[config.mk]
export PLATFORM = asap7
export DESIGN_NAME = slice_cfg_loader
export DESIGN_NICKNAME = d
export VERILOG_FILES = /design/src/rtl/slice_cfg_loader.sv
export SDC_FILE = /design/constraint.sdc
export NUM_CORES = 1
export LEC_CHECK = 0
export BUFFER_PORTS_ARGS = -buffer_cell BUFx2_ASAP7_75t_R
export CAP_MARGIN = 20
export CORE_MARGIN = 2
export CORE_UTILIZATION = 45
export CORNER = TC
export DETAILED_ROUTE_END_ITERATION = 6
export PLACE_DENSITY = 0.64
export RECOVER_POWER = 100
export SLEW_MARGIN = 20
export SYNTH_ARGS = -nofsm -noshare
export SYNTH_HDL_FRONTEND = slang
export SYNTH_SLANG_ARGS = --single-unit
export TNS_END_PERCENT = 100
[constraint.sdc]
# times in ps, capacitances in fF
create_clock -name cclk -period 848 [get_ports cclk]
set_clock_uncertainty 20 [all_clocks]
set_input_delay 84.8 -clock cclk [delete_from_list [all_inputs] [get_ports cclk]]
set_output_delay 84.8 -clock cclk [all_outputs]
set_load 2 [all_outputs]
[src/rtl/slice_cfg_loader.sv]
// slice_cfg_loader: assembles a word-serial slice frame and applies it with a one-cycle cen.
// Define SLICE_CFG_CHK_EN to require and verify a trailing XOR checksum word per frame.
module slice_cfg_loader #(
   parameter int S_XX_BASE = 4,
   parameter int CFG_SIZE  = 2**S_XX_BASE + 1,
   parameter int NUM_LUTS  = 4,
   parameter int WORD_W    = 8
) (
   input  logic                           cclk,
   input  logic                           rst_n,
   input  logic                           start,
   input  logic [WORD_W-1:0]              in_data,
   input  logic                           in_valid,
   output logic                           in_ready,
   output logic [NUM_LUTS*2*CFG_SIZE-1:0] luts_config_out,
   output logic                           config_use_cc,
   output logic                           cen,
   output logic                           busy,
   output logic                           done,
   output logic                           cfg_err
);
   localparam int FRAME_W = NUM_LUTS*2*CFG_SIZE + 1;
   localparam int NWORDS  = (FRAME_W + WORD_W - 1) / WORD_W;
   localparam int LAST_W  = FRAME_W - (NWORDS - 1)*WORD_W;
   localparam int CW      = $clog2(NWORDS + 1);

   typedef enum logic [1:0] {IDLE, LOAD, CHECK, APPLY} state_t;
`ifdef SLICE_CFG_CHK_EN
   localparam state_t AFTER_LOAD = CHECK;
   logic [WORD_W-1:0] xsum;
`else
   localparam state_t AFTER_LOAD = APPLY;
`endif

   state_t             state, state_n;
   logic [CW-1:0]      count;
   logic [FRAME_W-1:0] staging, shifted, frame;
   logic               accept, last;

   assign accept = in_valid & in_ready;
   assign last   = count == CW'(NWORDS - 1);
   // Words enter at the top; the final word shifts by its kept width only, so word k lands at k*WORD_W
   assign shifted = last ? {in_data[LAST_W-1:0], staging[FRAME_W-1:LAST_W]}
                         : {in_data, staging[FRAME_W-1:WORD_W]};
   assign frame = (state == LOAD) ? shifted : staging;
   assign cen   = state == APPLY;
   assign busy  = state != IDLE;

   always_ff @(posedge cclk or negedge rst_n)
      if (!rst_n) state <= IDLE;
      else        state <= state_n;

   always_comb begin
      state_n  = state;
      in_ready = 1'b0;
      case (state)
         IDLE: state_n = start ? LOAD : IDLE;
         LOAD: begin
            in_ready = 1'b1;
            state_n  = (!start && accept && last) ? AFTER_LOAD : LOAD;
         end
`ifdef SLICE_CFG_CHK_EN
         CHECK: begin
            in_ready = 1'b1;
            state_n  = start ? LOAD : !accept ? CHECK : (in_data == xsum) ? APPLY : IDLE;
         end
`endif
         APPLY:   state_n = IDLE;
         default: state_n = IDLE;
      endcase
   end

   always_ff @(posedge cclk or negedge rst_n)
      if (!rst_n) begin
         count           <= '0;
         staging         <= '0;
         luts_config_out <= '0;
         config_use_cc   <= 1'b0;
         done            <= 1'b0;
         cfg_err         <= 1'b0;
`ifdef SLICE_CFG_CHK_EN
         xsum            <= '0;
`endif
      end else begin
         done <= cen;
         if (start && state != APPLY) begin
            count   <= '0;
            staging <= '0;
            cfg_err <= 1'b0;
`ifdef SLICE_CFG_CHK_EN
            xsum    <= '0;
`endif
         end else if (accept && state == LOAD) begin
            count   <= count + 1'b1;
            staging <= shifted;
`ifdef SLICE_CFG_CHK_EN
            xsum    <= xsum ^ in_data;
         end else if (accept && state == CHECK && in_data != xsum) begin
            cfg_err <= 1'b1;
`endif
         end
         if (state_n == APPLY) {luts_config_out, config_use_cc} <= frame;
      end
endmodule

After elaboration in Yosys (flattened, before gate mapping)

Cells that the tools add are included.

Logic and storage cells: 31
Output and inout bits: 142
Register bits: 282

Reduce and logical (&&, ||, !) cells: 8
Bitwise logic cells: 1
Mux-type cells: 10
Eq/ne operators: 5
Add/sub/neg operators: 1

Operator list:

| operator                                      | number |
|---|---|
| 2-to-1 mux 137 bit                            | 4 |
| 2-to-1 mux 5 bit                              | 2 |
| adder 5 x 1 -> 5 bit, second input constant   | 1 |
| == test 5 bit, second input constant          | 1 |
| == test 2 bit, second input constant          | 2 |
| logical AND 1 bit                             | 4 |
| case mux 2 bit (2 select lines)               | 1 |
| nonzero test 2 bit                            | 2 |
| == test 2 x 1 -> 1 bit, second input constant | 1 |
| logical NOT 2 bit                             | 1 |
| 2-to-1 mux 1 bit                              | 2 |
| 2-to-1 mux 2 bit                              | 1 |
| != test 2 bit, second input constant          | 1 |
| AND 1 bit                                     | 1 |
| logical NOT 1 bit                             | 1 |

Depth between registers and ports, before layout

Gate-level depths: netlist (run 1).

Word-level depth: 8
Gate-level depth with buffers: 7
Mapped depth without buffers: 4

Worst setup path after synthesis (run 1)

Ideal clock, no wire load.

Path type: flip-flop to flip-flop
From: reg state[0]
To: reg staging[43]
Stages on the path, launching flop included: 7
Clock period less this slack: 287.7 ps
Library setup time: 20.5 ps
Path slack: 560.3 ps
Data arrival time: 247.2 ps
Path buffers: 2
Cells stage by stage: DFFASRHQNx1 -> INVx3 -> AND4x2 -> BUFx3 -> BUFx3 -> AND3x1 -> AO221x2

Word-level cells in the longest chain between the ends: 5
Elaborated cells between the ends (all ways): 8

Ends and longest elaborated chain:

| element                      | RTL line | source |
|---|---|---|
| start, declared              | 35       | `state_t state, state_n;` |
| start signal, assigned       | 51       | `else state <= state_n;` |
| == test 2 x 1 -> 1 bit       | 56, 93   |  |
| 2-to-1 mux 1 bit             | 56       | `case (state)` |
| AND 1 bit                    | 40       | `assign accept = in_valid & in_ready;` |
| logical AND 1 bit            | 93       | `end else if (accept && state == LOAD) begin` |
| nonzero test 2 bit (no line) | --       |  |
| end signal, assigned         | 95       | `staging <= shifted;` |
| end, declared                | 37       | `logic [FRAME_W-1:0] staging, shifted, frame;` |

Parallel ways exist; a longest one is shown, timed or not.
A chain may end at the register's enable or synchronous reset.

Worst setup path after layout (run 1)

From: reg state[0]
To: reg luts_config_out[30]

Word-level cells in the longest chain between the ends: 8
Elaborated cells between the ends (all ways): 10

Ends and longest elaborated chain:

| element                         | RTL line | source |
|---|---|---|
| == test 2 x 1 -> 1 bit          | 45, 56   |  |
| 2-to-1 mux 1 bit                | 56       |  |
| AND 1 bit                       | 40       |  |
| logical AND 1 bit (2 in series) | 60       | `state_n = (!start && accept && last) ? AFTER_LOAD : LOAD;` |
| 2-to-1 mux 2 bit                | 60       |  |
| case mux 2 bit (2 select lines) | 56       |  |
| == test 2 bit                   | 102      | `if (state_n == APPLY) {luts_config_out, config_use_cc} <= frame;` |
| end signal, assigned            | 102      |  |
| end, declared                   | 15       | `output logic [NUM_LUTS*2*CFG_SIZE-1:0] luts_config_out,` |

Parallel ways exist; a longest one is shown, timed or not.

==> flow_summary.yaml, run 1 <==
run_status:
  outcome: "finished, violations left"
  violations: "max-slew violations"
synthesis:
  synth_comb_area_leader: "compound AO/OA/AOI/OAI gates"
  yosys.area.top_type: "DFFASRHQNx1"
  ys_seq_area_share_pct: 53.6
  avgSynthCellArea_um2: 0.149
  synthTopCellsByArea: "DFFASRHQNx1 (54%), AO221x2 (8.0%), OA21x2 (7.1%), INVx1 (6.2%), OR3x1 (6.1%)"
  yosysWarnings: 1
  synthArstFlopShare_pct: 100
  synth_top_area_share_pct: 53.6
  ys.flop_type: "DFFASRHQNx1"
  syn-cell-area_um2: 199
  ys_ff_latch: 281
  synth_cell_types: 29
  synthAdderAreaFrac_pct: 0
  synth-simple-area-share_pct: 16.4
  synth_compound_area_share_pct: 18.1
  syn-instance-count: 1330
  synthXorXnorAreaFrac_pct: 0.161
timing:
  worst_pin_slew_ps: 443
  setup_violations: 0
  fin_setup_tns_ps: 0
  rsz0062_at_grt: "false"
  slew_headroom_pct: -38.5
  max_freq_ghz: 1.50
  report.final.slew_viol_count: 403
  fin_crit_ps: 666
  fin_crit_sh_pct: 78.5
  setup_ws_ps: 182
  final-hold-violation-count: 0
setup_path:
  critPathTopFamily: "buffers and inverters"
  cp_slowest_cell: "BUFx2"
  worstSetupPathType: "flip-flop to flip-flop"
  worstPathArrival_ps: 722
  critical_path_buf_inv_count: 4
  crit_path_end_kind: "flip-flop"
  startpoint_type: "flip-flop"
  path_max_fanout: 50
  cpPeakStageDelay_ps: 115
  path_cells: "INVx1, AND4x1, AND2x4, BUFx2, BUFx2, BUFx2, OA21x2"
  required_ps: 904
  path_common_cell: "BUFx2"
global_routing:
  grt_util_all_layers_pct: 8.07
  grt_max_degree: 217
  grt_pass1_wl_mm: 6.64
  grt_pass1_vias: 12254
  grt_overflow: 0
layout:
  diodes: 0
  final_nets: 1730
  area_growth_pct: 15.5
  layout.cells.non_filler: 1893
  layout-drive-gt1-share_pct: 32.5
  stdcell_area_um2: 229
  fin_util_pct: 52.6
  nFillCells: 2274
floorplanning:
  start_util_pct: 45.6
  core_um2: 436
  ios: 154
  die-area_um2: 625
  die_w_um: 25.0
  die_h_um: 25.0
  core.rowCount: 77
clock_network:
  hold_buffers: 6
  cts_sinks: 281
  tritoncts: "done"
  clock_path_buffers: 3
  htreeDepth: 2
  clk_latency_ps: 98
  cts_setup_buffers: 0
  cts_buffers: 36
  root_buffer: "BUFx4"
  cts_resized: 0
  path_clk_slew_ps: 15
placed_design:
  dpl_cell_area_um2: 217
  place_ws_ps: 373
  port_buffers: 152
  dp_hpwl_mm: 2.62
  place_congestion: 0.556
  dp.cells: 1810
power:
  p_leak_nw: 180
  vdd_ir_drop_max_mv: 1.14
  powerDensity_nw_per_um2: 2570
detailed_routing:
  drt-vias-per-instance: 7.29
  drt_pass1_iterations: 4
  drt-total-wl_mm: 4.30
  drt-initial-drc-count: 604
  drcViolationCount: 0
  vias: 13809
  route.antenna.remaining_nets: 0
  wl_per_cell_um: 2.27
job:
  drv_cap: 0
min_path:
  hp-class: "input pin to flip-flop"
-- report_power, final --
group | internal, W | leakage (nW) | switching, W | total [W]
sequential | 0.000217 | 39.6 | 0.00000216 | 0.000219
clock | 0.000192 | 11.6 | 0.000138 | 0.000330
combinational | 0.00000881 | 128 | 0.0000313 | 0.0000402
total | 0.000417 | 180 | 0.000172 | 0.000589
-- metrics by stage --
step	hold WS [ps]	total power, W
finish	9.33	0.000589
floorplan	43.6	0.000252
CTS	0.321	0.000590
global route	0.0408	0.000610
global placement	52.1	0.000260
detailed placement	51.9	0.000260
-- layer usage --
metal  routed length (µm)  part of all wire [%]  GRT usage (%)  vias up
M1                      -                     -              -     4950
M2                   1660                    39           19.5     7820
M3                   2050                    48           15.5      892
M4                    447                    10           2.87      147
M5                    144                   3.3           1.87        0
M6                      0                     0              0        0
M7                      0                     0              0        -
-- worst paths after layout --
path	start	endpoint	slack, ps	depth (start not counted)
worst max-delay path	state[0]$_DFF_PN0_	luts_config_out[30]$_DFFE_PN0P_	182	7
worst min-delay path	in_data[0]	staging[129]$_DFFE_PN0P_	9	3
worst max register to register	state[0]$_DFF_PN0_	luts_config_out[30]$_DFFE_PN0P_	182	7
worst min register to register	luts_config_out[43]$_DFFE_PN0P_	luts_config_out[43]$_DFFE_PN0P_	52	2
max in group asynchronous	rst_n	luts_config_out[106]$_DFFE_PN0P_	311	6
min in group asynchronous	rst_n	luts_config_out[43]$_DFFE_PN0P_	59	4
-- sequential cells by signal (all words and copies together) (netlist names) --
signal / flops
luts_config_out: 136
count: 5
staging: 136
config_use_cc: 1
state: 2
done: 1
-- area by class of cell --
| cell class | count | area (µm²) | area share, % |
|---|---|---|---|
| tie | 282 | 12.3 | 5.38 |
| clock buffer | 58 | 8.72 | 3.80 |
| tap | 154 | 4.49 | 1.96 |
| multi-input combinational | 651 | 68.9 | 30.1 |
| sequential | 281 | 107 | 46.4 |
| clock inverter | 1 | 0.0729 | 0.0318 |
| inverter | 281 | 12.3 | 5.36 |
| timing repair buffer | 185 | 16.0 | 6.96 |
-- cells by family after synthesis --
| group | after synthesis |
|---|---|
| xor+xnor | 2 |
| buf+inv | 396 |
| compound gates | 279 |
| other cells | 2 |
| simple gates | 370 |
| flops | 281 |
-- tightest hold or removal path: stages --
cell,delay [ps]
BUFx2,18
AND3x1,15
AO221x1,21
-- placed cells by master, fill, tap and decap left out, drive strengths merged --
| cell | n |
|---|---|
| XNOR2 | 2 |
| TIELO | 1 |
| OAI21 | 2 |
| DFFASRHQN | 281 |
| TIEHI | 281 |
| NAND2 | 6 |
| AND2 | 79 |
| AO221 | 136 |
| AND4 | 1 |
| OR4 | 3 |
| OR2 | 2 |
| OR5 | 1 |
| AND5 | 1 |
| AO32 | 1 |
| BUF | 243 |
| INV | 282 |
| OA31 | 1 |
| OA21 | 138 |
| AND3 | 138 |
| AO21 | 1 |
| OR3 | 139 |
-- cell usage after synthesis, types with 2 or more instances --
cell type	n
AND2x2	78
AND3x1	138
AO221x1	37
AO221x2	99
BUFx2	39
BUFx3	53
BUFx4f	3
BUFx6f	20
DFFASRHQNx1	281
INVx1	280
NAND2x1	5
OA21x2	138
OAI21x1	2
OR2x2	2
OR3x1	139
OR4x1	2
XNOR2x2	2
(Power assumes the default switching activity.)
==> run 2, diff against run 1 <==
==> constraint.sdc (replaced) <==
# times in ps, capacitances in fF
create_clock -name cclk -period 665 [get_ports cclk]
set_clock_uncertainty 20 [all_clocks]
set_input_delay 66.5 -clock cclk [delete_from_list [all_inputs] [get_ports cclk]]
set_output_delay 66.5 -clock cclk [all_outputs]
set_load 2 [all_outputs]
==> run 2 against run 1 <==
The flow still finishes with violations (max-slew violations). Routed wire length is 0.42% higher. Via count is 0.44% lower. Maximum frequency is 34% higher. Flip-flop and latch count stayed put. Total power is 26% higher. Critical path depth is 1 lower. Sequential share of layout area is 0.36 points higher. Core utilization is 0.41 points lower. First-iteration DRC count is 22% lower. Worst setup slack worse by 14 ps. Final cell count is 0.21% higher. Clock-buffer cell count is 5 lower. Critical endpoint is now staging[91]$_DFFE_PN0P_.
==> flow_summary.yaml, run 2 (synthesis gave the netlist of run 1 again) <==
timing:
  fin_crit_sh_pct: 74.7
  final-hold-violation-count: 0
  worst_pin_slew_ps: 372
  fin_setup_tns_ps: 0
  max_freq_ghz: 2.01
  report.final.slew_viol_count: 161
  setup_violations: 0
  rsz0062_at_grt: "false"
  fin_crit_ps: 497
  slew_headroom_pct: -16.2
  whs_ps: 12.3
run_status:
  violations: "max-slew violations"
  outcome: "finished, violations left"
floorplanning:
  die-area_um2: 625
  die_w_um: 25.0
  core.rowCount: 77
  start_util_pct: 45.6
  die_h_um: 25.0
  ios: 154
  core_um2: 436
clock_network:
  htreeDepth: 2
  clock_path_buffers: 3
  clk_latency_ps: 98
  cts_buffers: 36
  cts_sinks: 281
  path_clk_slew_ps: 15
  tritoncts: "done"
  root_buffer: "BUFx4"
global_routing:
  grt_max_degree: 212
  grt_pass1_wl_mm: 6.62
  grt_util_all_layers_pct: 8.10
  grt_pass1_vias: 12001
  grt_overflow: 0
layout:
  final_nets: 1738
  diodes: 0
  final_cell_mix: "INVx1 (281), DFFASRHQNx1 (281), TIEHIx1 (281)"
  largestRegisters: "luts_config_out x136, staging x136, count x5"
  layout-drive-gt1-share_pct: 32.8
  area_growth_pct: 14.6
detailed_routing:
  routedLengthm2_mm: 1.68
  drt-initial-drc-count: 472
  drt-total-wl_mm: 4.32
  route.antenna.remaining_nets: 0
  drt-vias-per-instance: 7.25
  drcViolationCount: 0
  wl_per_cell_um: 2.28
  vias: 13748
  drt_pass1_iterations: 4
  route.m3.wl_mm: 2.02
  route.m4.wl_um: 484
placed_design:
  place_congestion: 0.566
  dp_hpwl_mm: 2.65
  port_buffers: 152
power:
  powerDensity_nw_per_um2: 3250
  p_clk_share_pct: 55.6
  power_switching_share_pct: 29.6
  p_leak_nw: 174
  power.internal_w: 0.000520
  p_seq_share_pct: 37.7
  p_switching_w: 0.000219
  vdd_ir_drop_max_mv: 1.18
  p_comb_share_pct: 6.7
setup_path:
  path_max_fanout: 65
  startpoint_type: "flip-flop"
  worstPathArrival_ps: 552
  worstSetupPathType: "flip-flop to flip-flop"
  required_ps: 720
  r2r_start: "count[2]$_DFFE_PN0P_"
  crit_path_end_kind: "flip-flop"
  startpoint: "count[2]$_DFFE_PN0P_"
job:
  drv_cap: 0
min_path:
  hp-class: "input pin to flip-flop"
  hold_start: "in_valid"
[run 2: cell count changes in the layout (fill, tap and decap cells not counted)]
cell | before | now
BUFx8 | 40 | 39
BUFx16f | 6 | 0
AND4x2 | 0 | 1
BUFx3 | 4 | 2
AND4x1 | 1 | 0
BUFx24 | 2 | 0
BUFx2 | 182 | 192
AND2x4 | 1 | 0
AND2x2 | 78 | 79
INVx5 | 0 | 1
BUFx6f | 1 | 5
[run 2: per-layer routing]
metal  global-route usage (%)  vias to the layer above  share of wire, %
M1                          -                     4962                 -
M2                       19.7                     7737                39
M3                       15.5                      896                47
M4                       2.95                      153                11
M5                       1.70                        0               3.2
M6                          0                        0                 0
M7                          0                        -                 0
[run 2: worst paths after layout]
path | to | slack (ps) | depth (start not counted)
max in group asynchronous | luts_config_out[104]$_DFFE_PN0P_ | 294 | 7
max | staging[91]$_DFFE_PN0P_ | 168 | 6
min in group asynchronous | staging[8]$_DFFE_PN0P_ | 21 | 5
min | count[3]$_DFFE_PN0P_ | 12 | 5
min reg2reg | luts_config_out[65]$_DFFE_PN0P_ | 52 | 2
max reg2reg | staging[91]$_DFFE_PN0P_ | 168 | 6
[run 2: timing repair]
| item | 4_1_cts | 5_1_grt |
|---|---|---|
| hold buffers | 21 | 3 |
| endpoints found under the hold margin | 97 | 3 |
| setup buffers | 0 | 0 |
[run 2: layout make-up]
class                           instances  area (µm²)
Clock buffer                           53        8.25
Clock inverter                          2       0.175
Fill cell                            2305         208
Inverter                              281        12.3
Multi-Input combinational cell        651        68.9
Sequential cell                       281         107
Tap cell                              154        4.49
Tie cell                              282        12.3
Timing Repair Buffer                  193        14.6
[run 2: power by group through the flow]
stage / sequential, W / clock [W] / combinational [W]
final: 0.000279 / 0.000411 / 0.0000495
after global placement: 0.000286 / 0 / 0.0000466
after CTS: 0.000279 / 0.000416 / 0.0000494
after floorplan: 0.000285 / 0 / 0.0000361
after global routing: 0.000279 / 0.000435 / 0.0000530
after detailed placement: 0.000286 / 0 / 0.0000468
[run 2: per-stage QoR]
stage / util [%] / setup slack (ps) / power, W / instances / instance area (µm²)
after floorplan: - / 377 / 0.000322 / 1610 / 211
after global placement: 49.9 / 266 / 0.000332 / 1813 / 218
after detailed placement: 49.9 / 265 / 0.000332 / 1813 / 218
after CTS: 52.2 / 259 / 0.000745 / 1889 / 228
after global routing: 52.2 / 152 / 0.000767 / 1897 / 228
final: 52.2 / 168 / 0.000740 / 1897 / 228
[run 2: critical path, stage by stage, from the launching register on]
cell and delay (ps):
DFFASRHQNx1 81, NAND2x1 24, OR4x1 62, BUFx2 71, BUFx2 115, AND3x1 48, AO221x2 23
==> run 3, diff against run 2 <==
--- a/config.mk
+++ b/config.mk
@@ -5,13 +5,14 @@
 export SDC_FILE = /design/constraint.sdc
 export NUM_CORES = 1
 export LEC_CHECK = 0
+export ABC_AREA = 1
 export BUFFER_PORTS_ARGS = -buffer_cell BUFx2_ASAP7_75t_R
 export CAP_MARGIN = 20
 export CORE_MARGIN = 2
 export CORE_UTILIZATION = 45
 export CORNER = TC
 export DETAILED_ROUTE_END_ITERATION = 6
-export PLACE_DENSITY = 0.64
+export PLACE_DENSITY = 0.66
 export RECOVER_POWER = 100
 export SLEW_MARGIN = 20
 export SYNTH_ARGS = -nofsm -noshare
==> constraint.sdc (replaced) <==
# times in ps, capacitances in fF
create_clock -name cclk -period 417 [get_ports cclk]
set_clock_uncertainty 20 [all_clocks]
set_input_delay 41.7 -clock cclk [delete_from_list [all_inputs] [get_ports cclk]]
set_output_delay 41.7 -clock cclk [all_outputs]
set_load 2 [all_outputs]
==> run 3 against run 2 <==
The run still ends with max-slew violations unresolved. First-iteration DRC count shrank 20%. Routed wire length grew 31%. Clock-buffer cell count shrank 25. Final cell count grew 17%. Critical endpoint is now luts_config_out[21]$_DFFE_PN0P_.
==> flow_summary.yaml, run 3 <==
global_routing:
  grt_max_degree: 95
  grt_util_all_layers_pct: 9.20
  grt_pass1_wl_mm: 8.73
  grt_overflow: 0
  grt_pass1_vias: 14984
placed_design:
  port_buffers: 152
  place_congestion: 0.557
  dp.cells: 2156
  dpl_cell_area_um2: 262
  dp_hpwl_mm: 3.58
setup_path:
  path_max_fanout: 30
  required_ps: 465
  startpoint: "state[1]$_DFF_PN0_"
  startpoint_type: "flip-flop"
  worstSetupPathType: "flip-flop to flip-flop"
  r2r_cells: 8
  path_common_cell: "NAND2x1"
  crit_path_end_kind: "flip-flop"
  r2r_start: "state[1]$_DFF_PN0_"
  path_cells: "INVx1, NOR2x1, NAND2x1, NOR2x2, NAND2x2, BUFx2, NAND2x1, OAI21x1"
  cp_slowest_cell: "BUFx2"
  cp-endpoint: "luts_config_out[21]$_DFFE_PN0P_"
  reg2reg_slack_ps: 30
  worstPathArrival_ps: 435
  timing.rr.end: "luts_config_out[21]$_DFFE_PN0P_"
  cpPeakStageDelay_ps: 93
power:
  power_w: 0.00131
  p_leak_nw: 216
  powerDensity_nw_per_um2: 4810
  vdd_ir_drop_max_mv: 2.41
layout:
  final_nets: 2047
  seq_area_um2: 107
  layout_commonest_cell: "OAI21x1"
  stdcell_area_um2: 271
  multi_input_area_um2: 116
  final_cell_mix: "OAI21x1 (362), DFFASRHQNx1 (281), TIEHIx1 (281)"
  layout-drive-gt1-share_pct: 12.5
  layout.cells.non_filler: 2214
  nFillCells: 2774
  diodes: 0
  area_growth_pct: 13.7
  largestRegisters: "luts_config_out x136, staging x136, count x5"
clock_network:
  cts_setup_buffers: 0
  hold_buffers: 23
  clock_path_buffers: 3
  clk_latency_ps: 91
  cts_sinks: 281
  htreeDepth: 1
  path_clk_slew_ps: 19
  root_buffer: "BUFx8"
  cts_buffers: 18
  tritoncts: "done"
timing:
  fin_crit_ps: 387
  fin_setup_tns_ps: 0
  whs_ps: 1.19
  setup_violations: 0
  final-hold-violation-count: 0
  slew_headroom_pct: -30.8
  report.final.slew_viol_count: 84
  fin_crit_sh_pct: 92.7
  rsz0062_at_grt: "false"
  worst_pin_slew_ps: 419
  max_freq_ghz: 2.59
detailed_routing:
  route.m4.wl_um: 522
  drt-vias-per-instance: 7.43
  wl_per_cell_um: 2.56
  drt-initial-drc-count: 376
  drt_pass1_iterations: 4
  routedLengthm2_mm: 2.09
  route.antenna.remaining_nets: 0
  drcViolationCount: 0
  vias: 16458
  drt-total-wl_mm: 5.67
  route.m3.wl_mm: 2.92
synthesis:
  ys_seq_area_share_pct: 44.6
  yosys.area.top_type: "DFFASRHQNx1"
  synth_top_area_share_pct: 44.6
  syn-instance-count: 1653
  synthTopCellsByArea: "DFFASRHQNx1 (45%), OAI21x1 (18%), NAND2x1 (8.6%), NAND3x1 (6.3%), NOR2x1 (5.0%)"
  synth.most_common_cell: "OAI21x1"
  synth_cell_types: 21
  synthArstFlopShare_pct: 100
  ys.flop_type: "DFFASRHQNx1"
  avgSynthCellArea_um2: 0.144
  synthTopCellsByCount: "OAI21x1 (362), DFFASRHQNx1 (281), NAND2x1 (236)"
  syn-cell-area_um2: 239
  yosysWarnings: 1
  ys_ff_latch: 281
floorplanning:
  die_w_um: 27.0
  core.rowCount: 84
  die-area_um2: 731
  core_um2: 521
  die_h_um: 27.0
  ios: 154
  start_util_pct: 45.9
min_path:
  hp-class: "input pin to flip-flop"
run_status:
  violations: "max-slew violations"
  outcome: "finished, violations left"
job:
  drv_cap: 0
==> run 3: cell types whose count changed in the layout (fill, tap and decap cells not counted), sizes merged, moves of 93 or more <==
cell | before | now
AND3 | 138 | 1
AO221 | 136 | 0
AOI21 | 0 | 93
INV | 283 | 157
NAND2 | 6 | 239
NAND3 | 0 | 94
NOR2 | 0 | 139
OA21 | 138 | 1
OAI21 | 2 | 362
==> run 3: cell families (layout without fill, tap and decap cells) <==
group | Yosys count | count (layout) | synth area share, %
AO/OA/AOI/OAI | 465 | 465 | 22.7
flip-flops | 281 | 281 | 44.6
AND/OR/NAND/NOR | 619 | 619 | 25.7
buffers and inverters | 286 | 399 | 6.92
other | 2 | 282 | 0.0366
==> run 3: critical path: cells and delay by family (launching register included) <==
kind | cells | cell delay [ps]
AND/OR/NAND/NOR | 5 | 121
flip-flops | 1 | 83
buffers and inverters | 2 | 114
AO/OA/AOI/OAI | 1 | 13
==> run 3: how the worst min path moves through the flow <==
stage	cells past startpoint	start	slack [ps]	to
after floorplan	0	rst_n	0.5	config_use_cc$_DFFE_PN0P_
after global placement	1	luts_config_out[27]$_DFFE_PN0P_	37	luts_config_out[27]$_DFFE_PN0P_
after detailed placement	1	luts_config_out[118]$_DFFE_PN0P_	37	luts_config_out[118]$_DFFE_PN0P_
after CTS	6	in_data[0]	0.2	luts_config_out[128]$_DFFE_PN0P_
after global routing	5	in_valid	-2	luts_config_out[129]$_DFFE_PN0P_
final	6	in_data[0]	1	luts_config_out[128]$_DFFE_PN0P_
==> run 3: per-layer routing <==
layer | up-vias | track usage (%) | share of wire, %
M1 | 5870 | - | -
M2 | 9486 | 21.5 | 37
M3 | 972 | 19.6 | 51
M4 | 130 | 2.03 | 9.2
M5 | 0 | 1.42 | 2.4
M6 | 0 | 0 | 0
M7 | - | 0 | 0
==> run 3: final cells by class <==
class                      count  share of cell area (%)
clock buffer                  28                    2.68
clock inverter                 3                  0.0859
inverter                     154                    2.48
multi-input combinational   1084                    42.6
sequential                   281                    39.2
tap                          168                    1.80
tie                          282                    4.54
timing repair buffer         214                    6.57
==> run 3: where the power goes <==
part | internal, W | total, W | switching [W] | leakage, nW
Combinational | 0.0000330 | 0.000142 | 0.000109 | 162
Clock | 0.000366 | 0.000659 | 0.000292 | 11.5
Sequential | 0.000493 | 0.000506 | 0.0000131 | 42.2
==> run 3: metrics by stage <==
step                      setup slack (ps)  util, %
final                                 30.5     52.2
after global routing                  17.5     52.2
after CTS                             67.5     52.1
after detailed placement              75.6     50.3
after global placement                77.1     50.3
after floorplan                       84.4        -
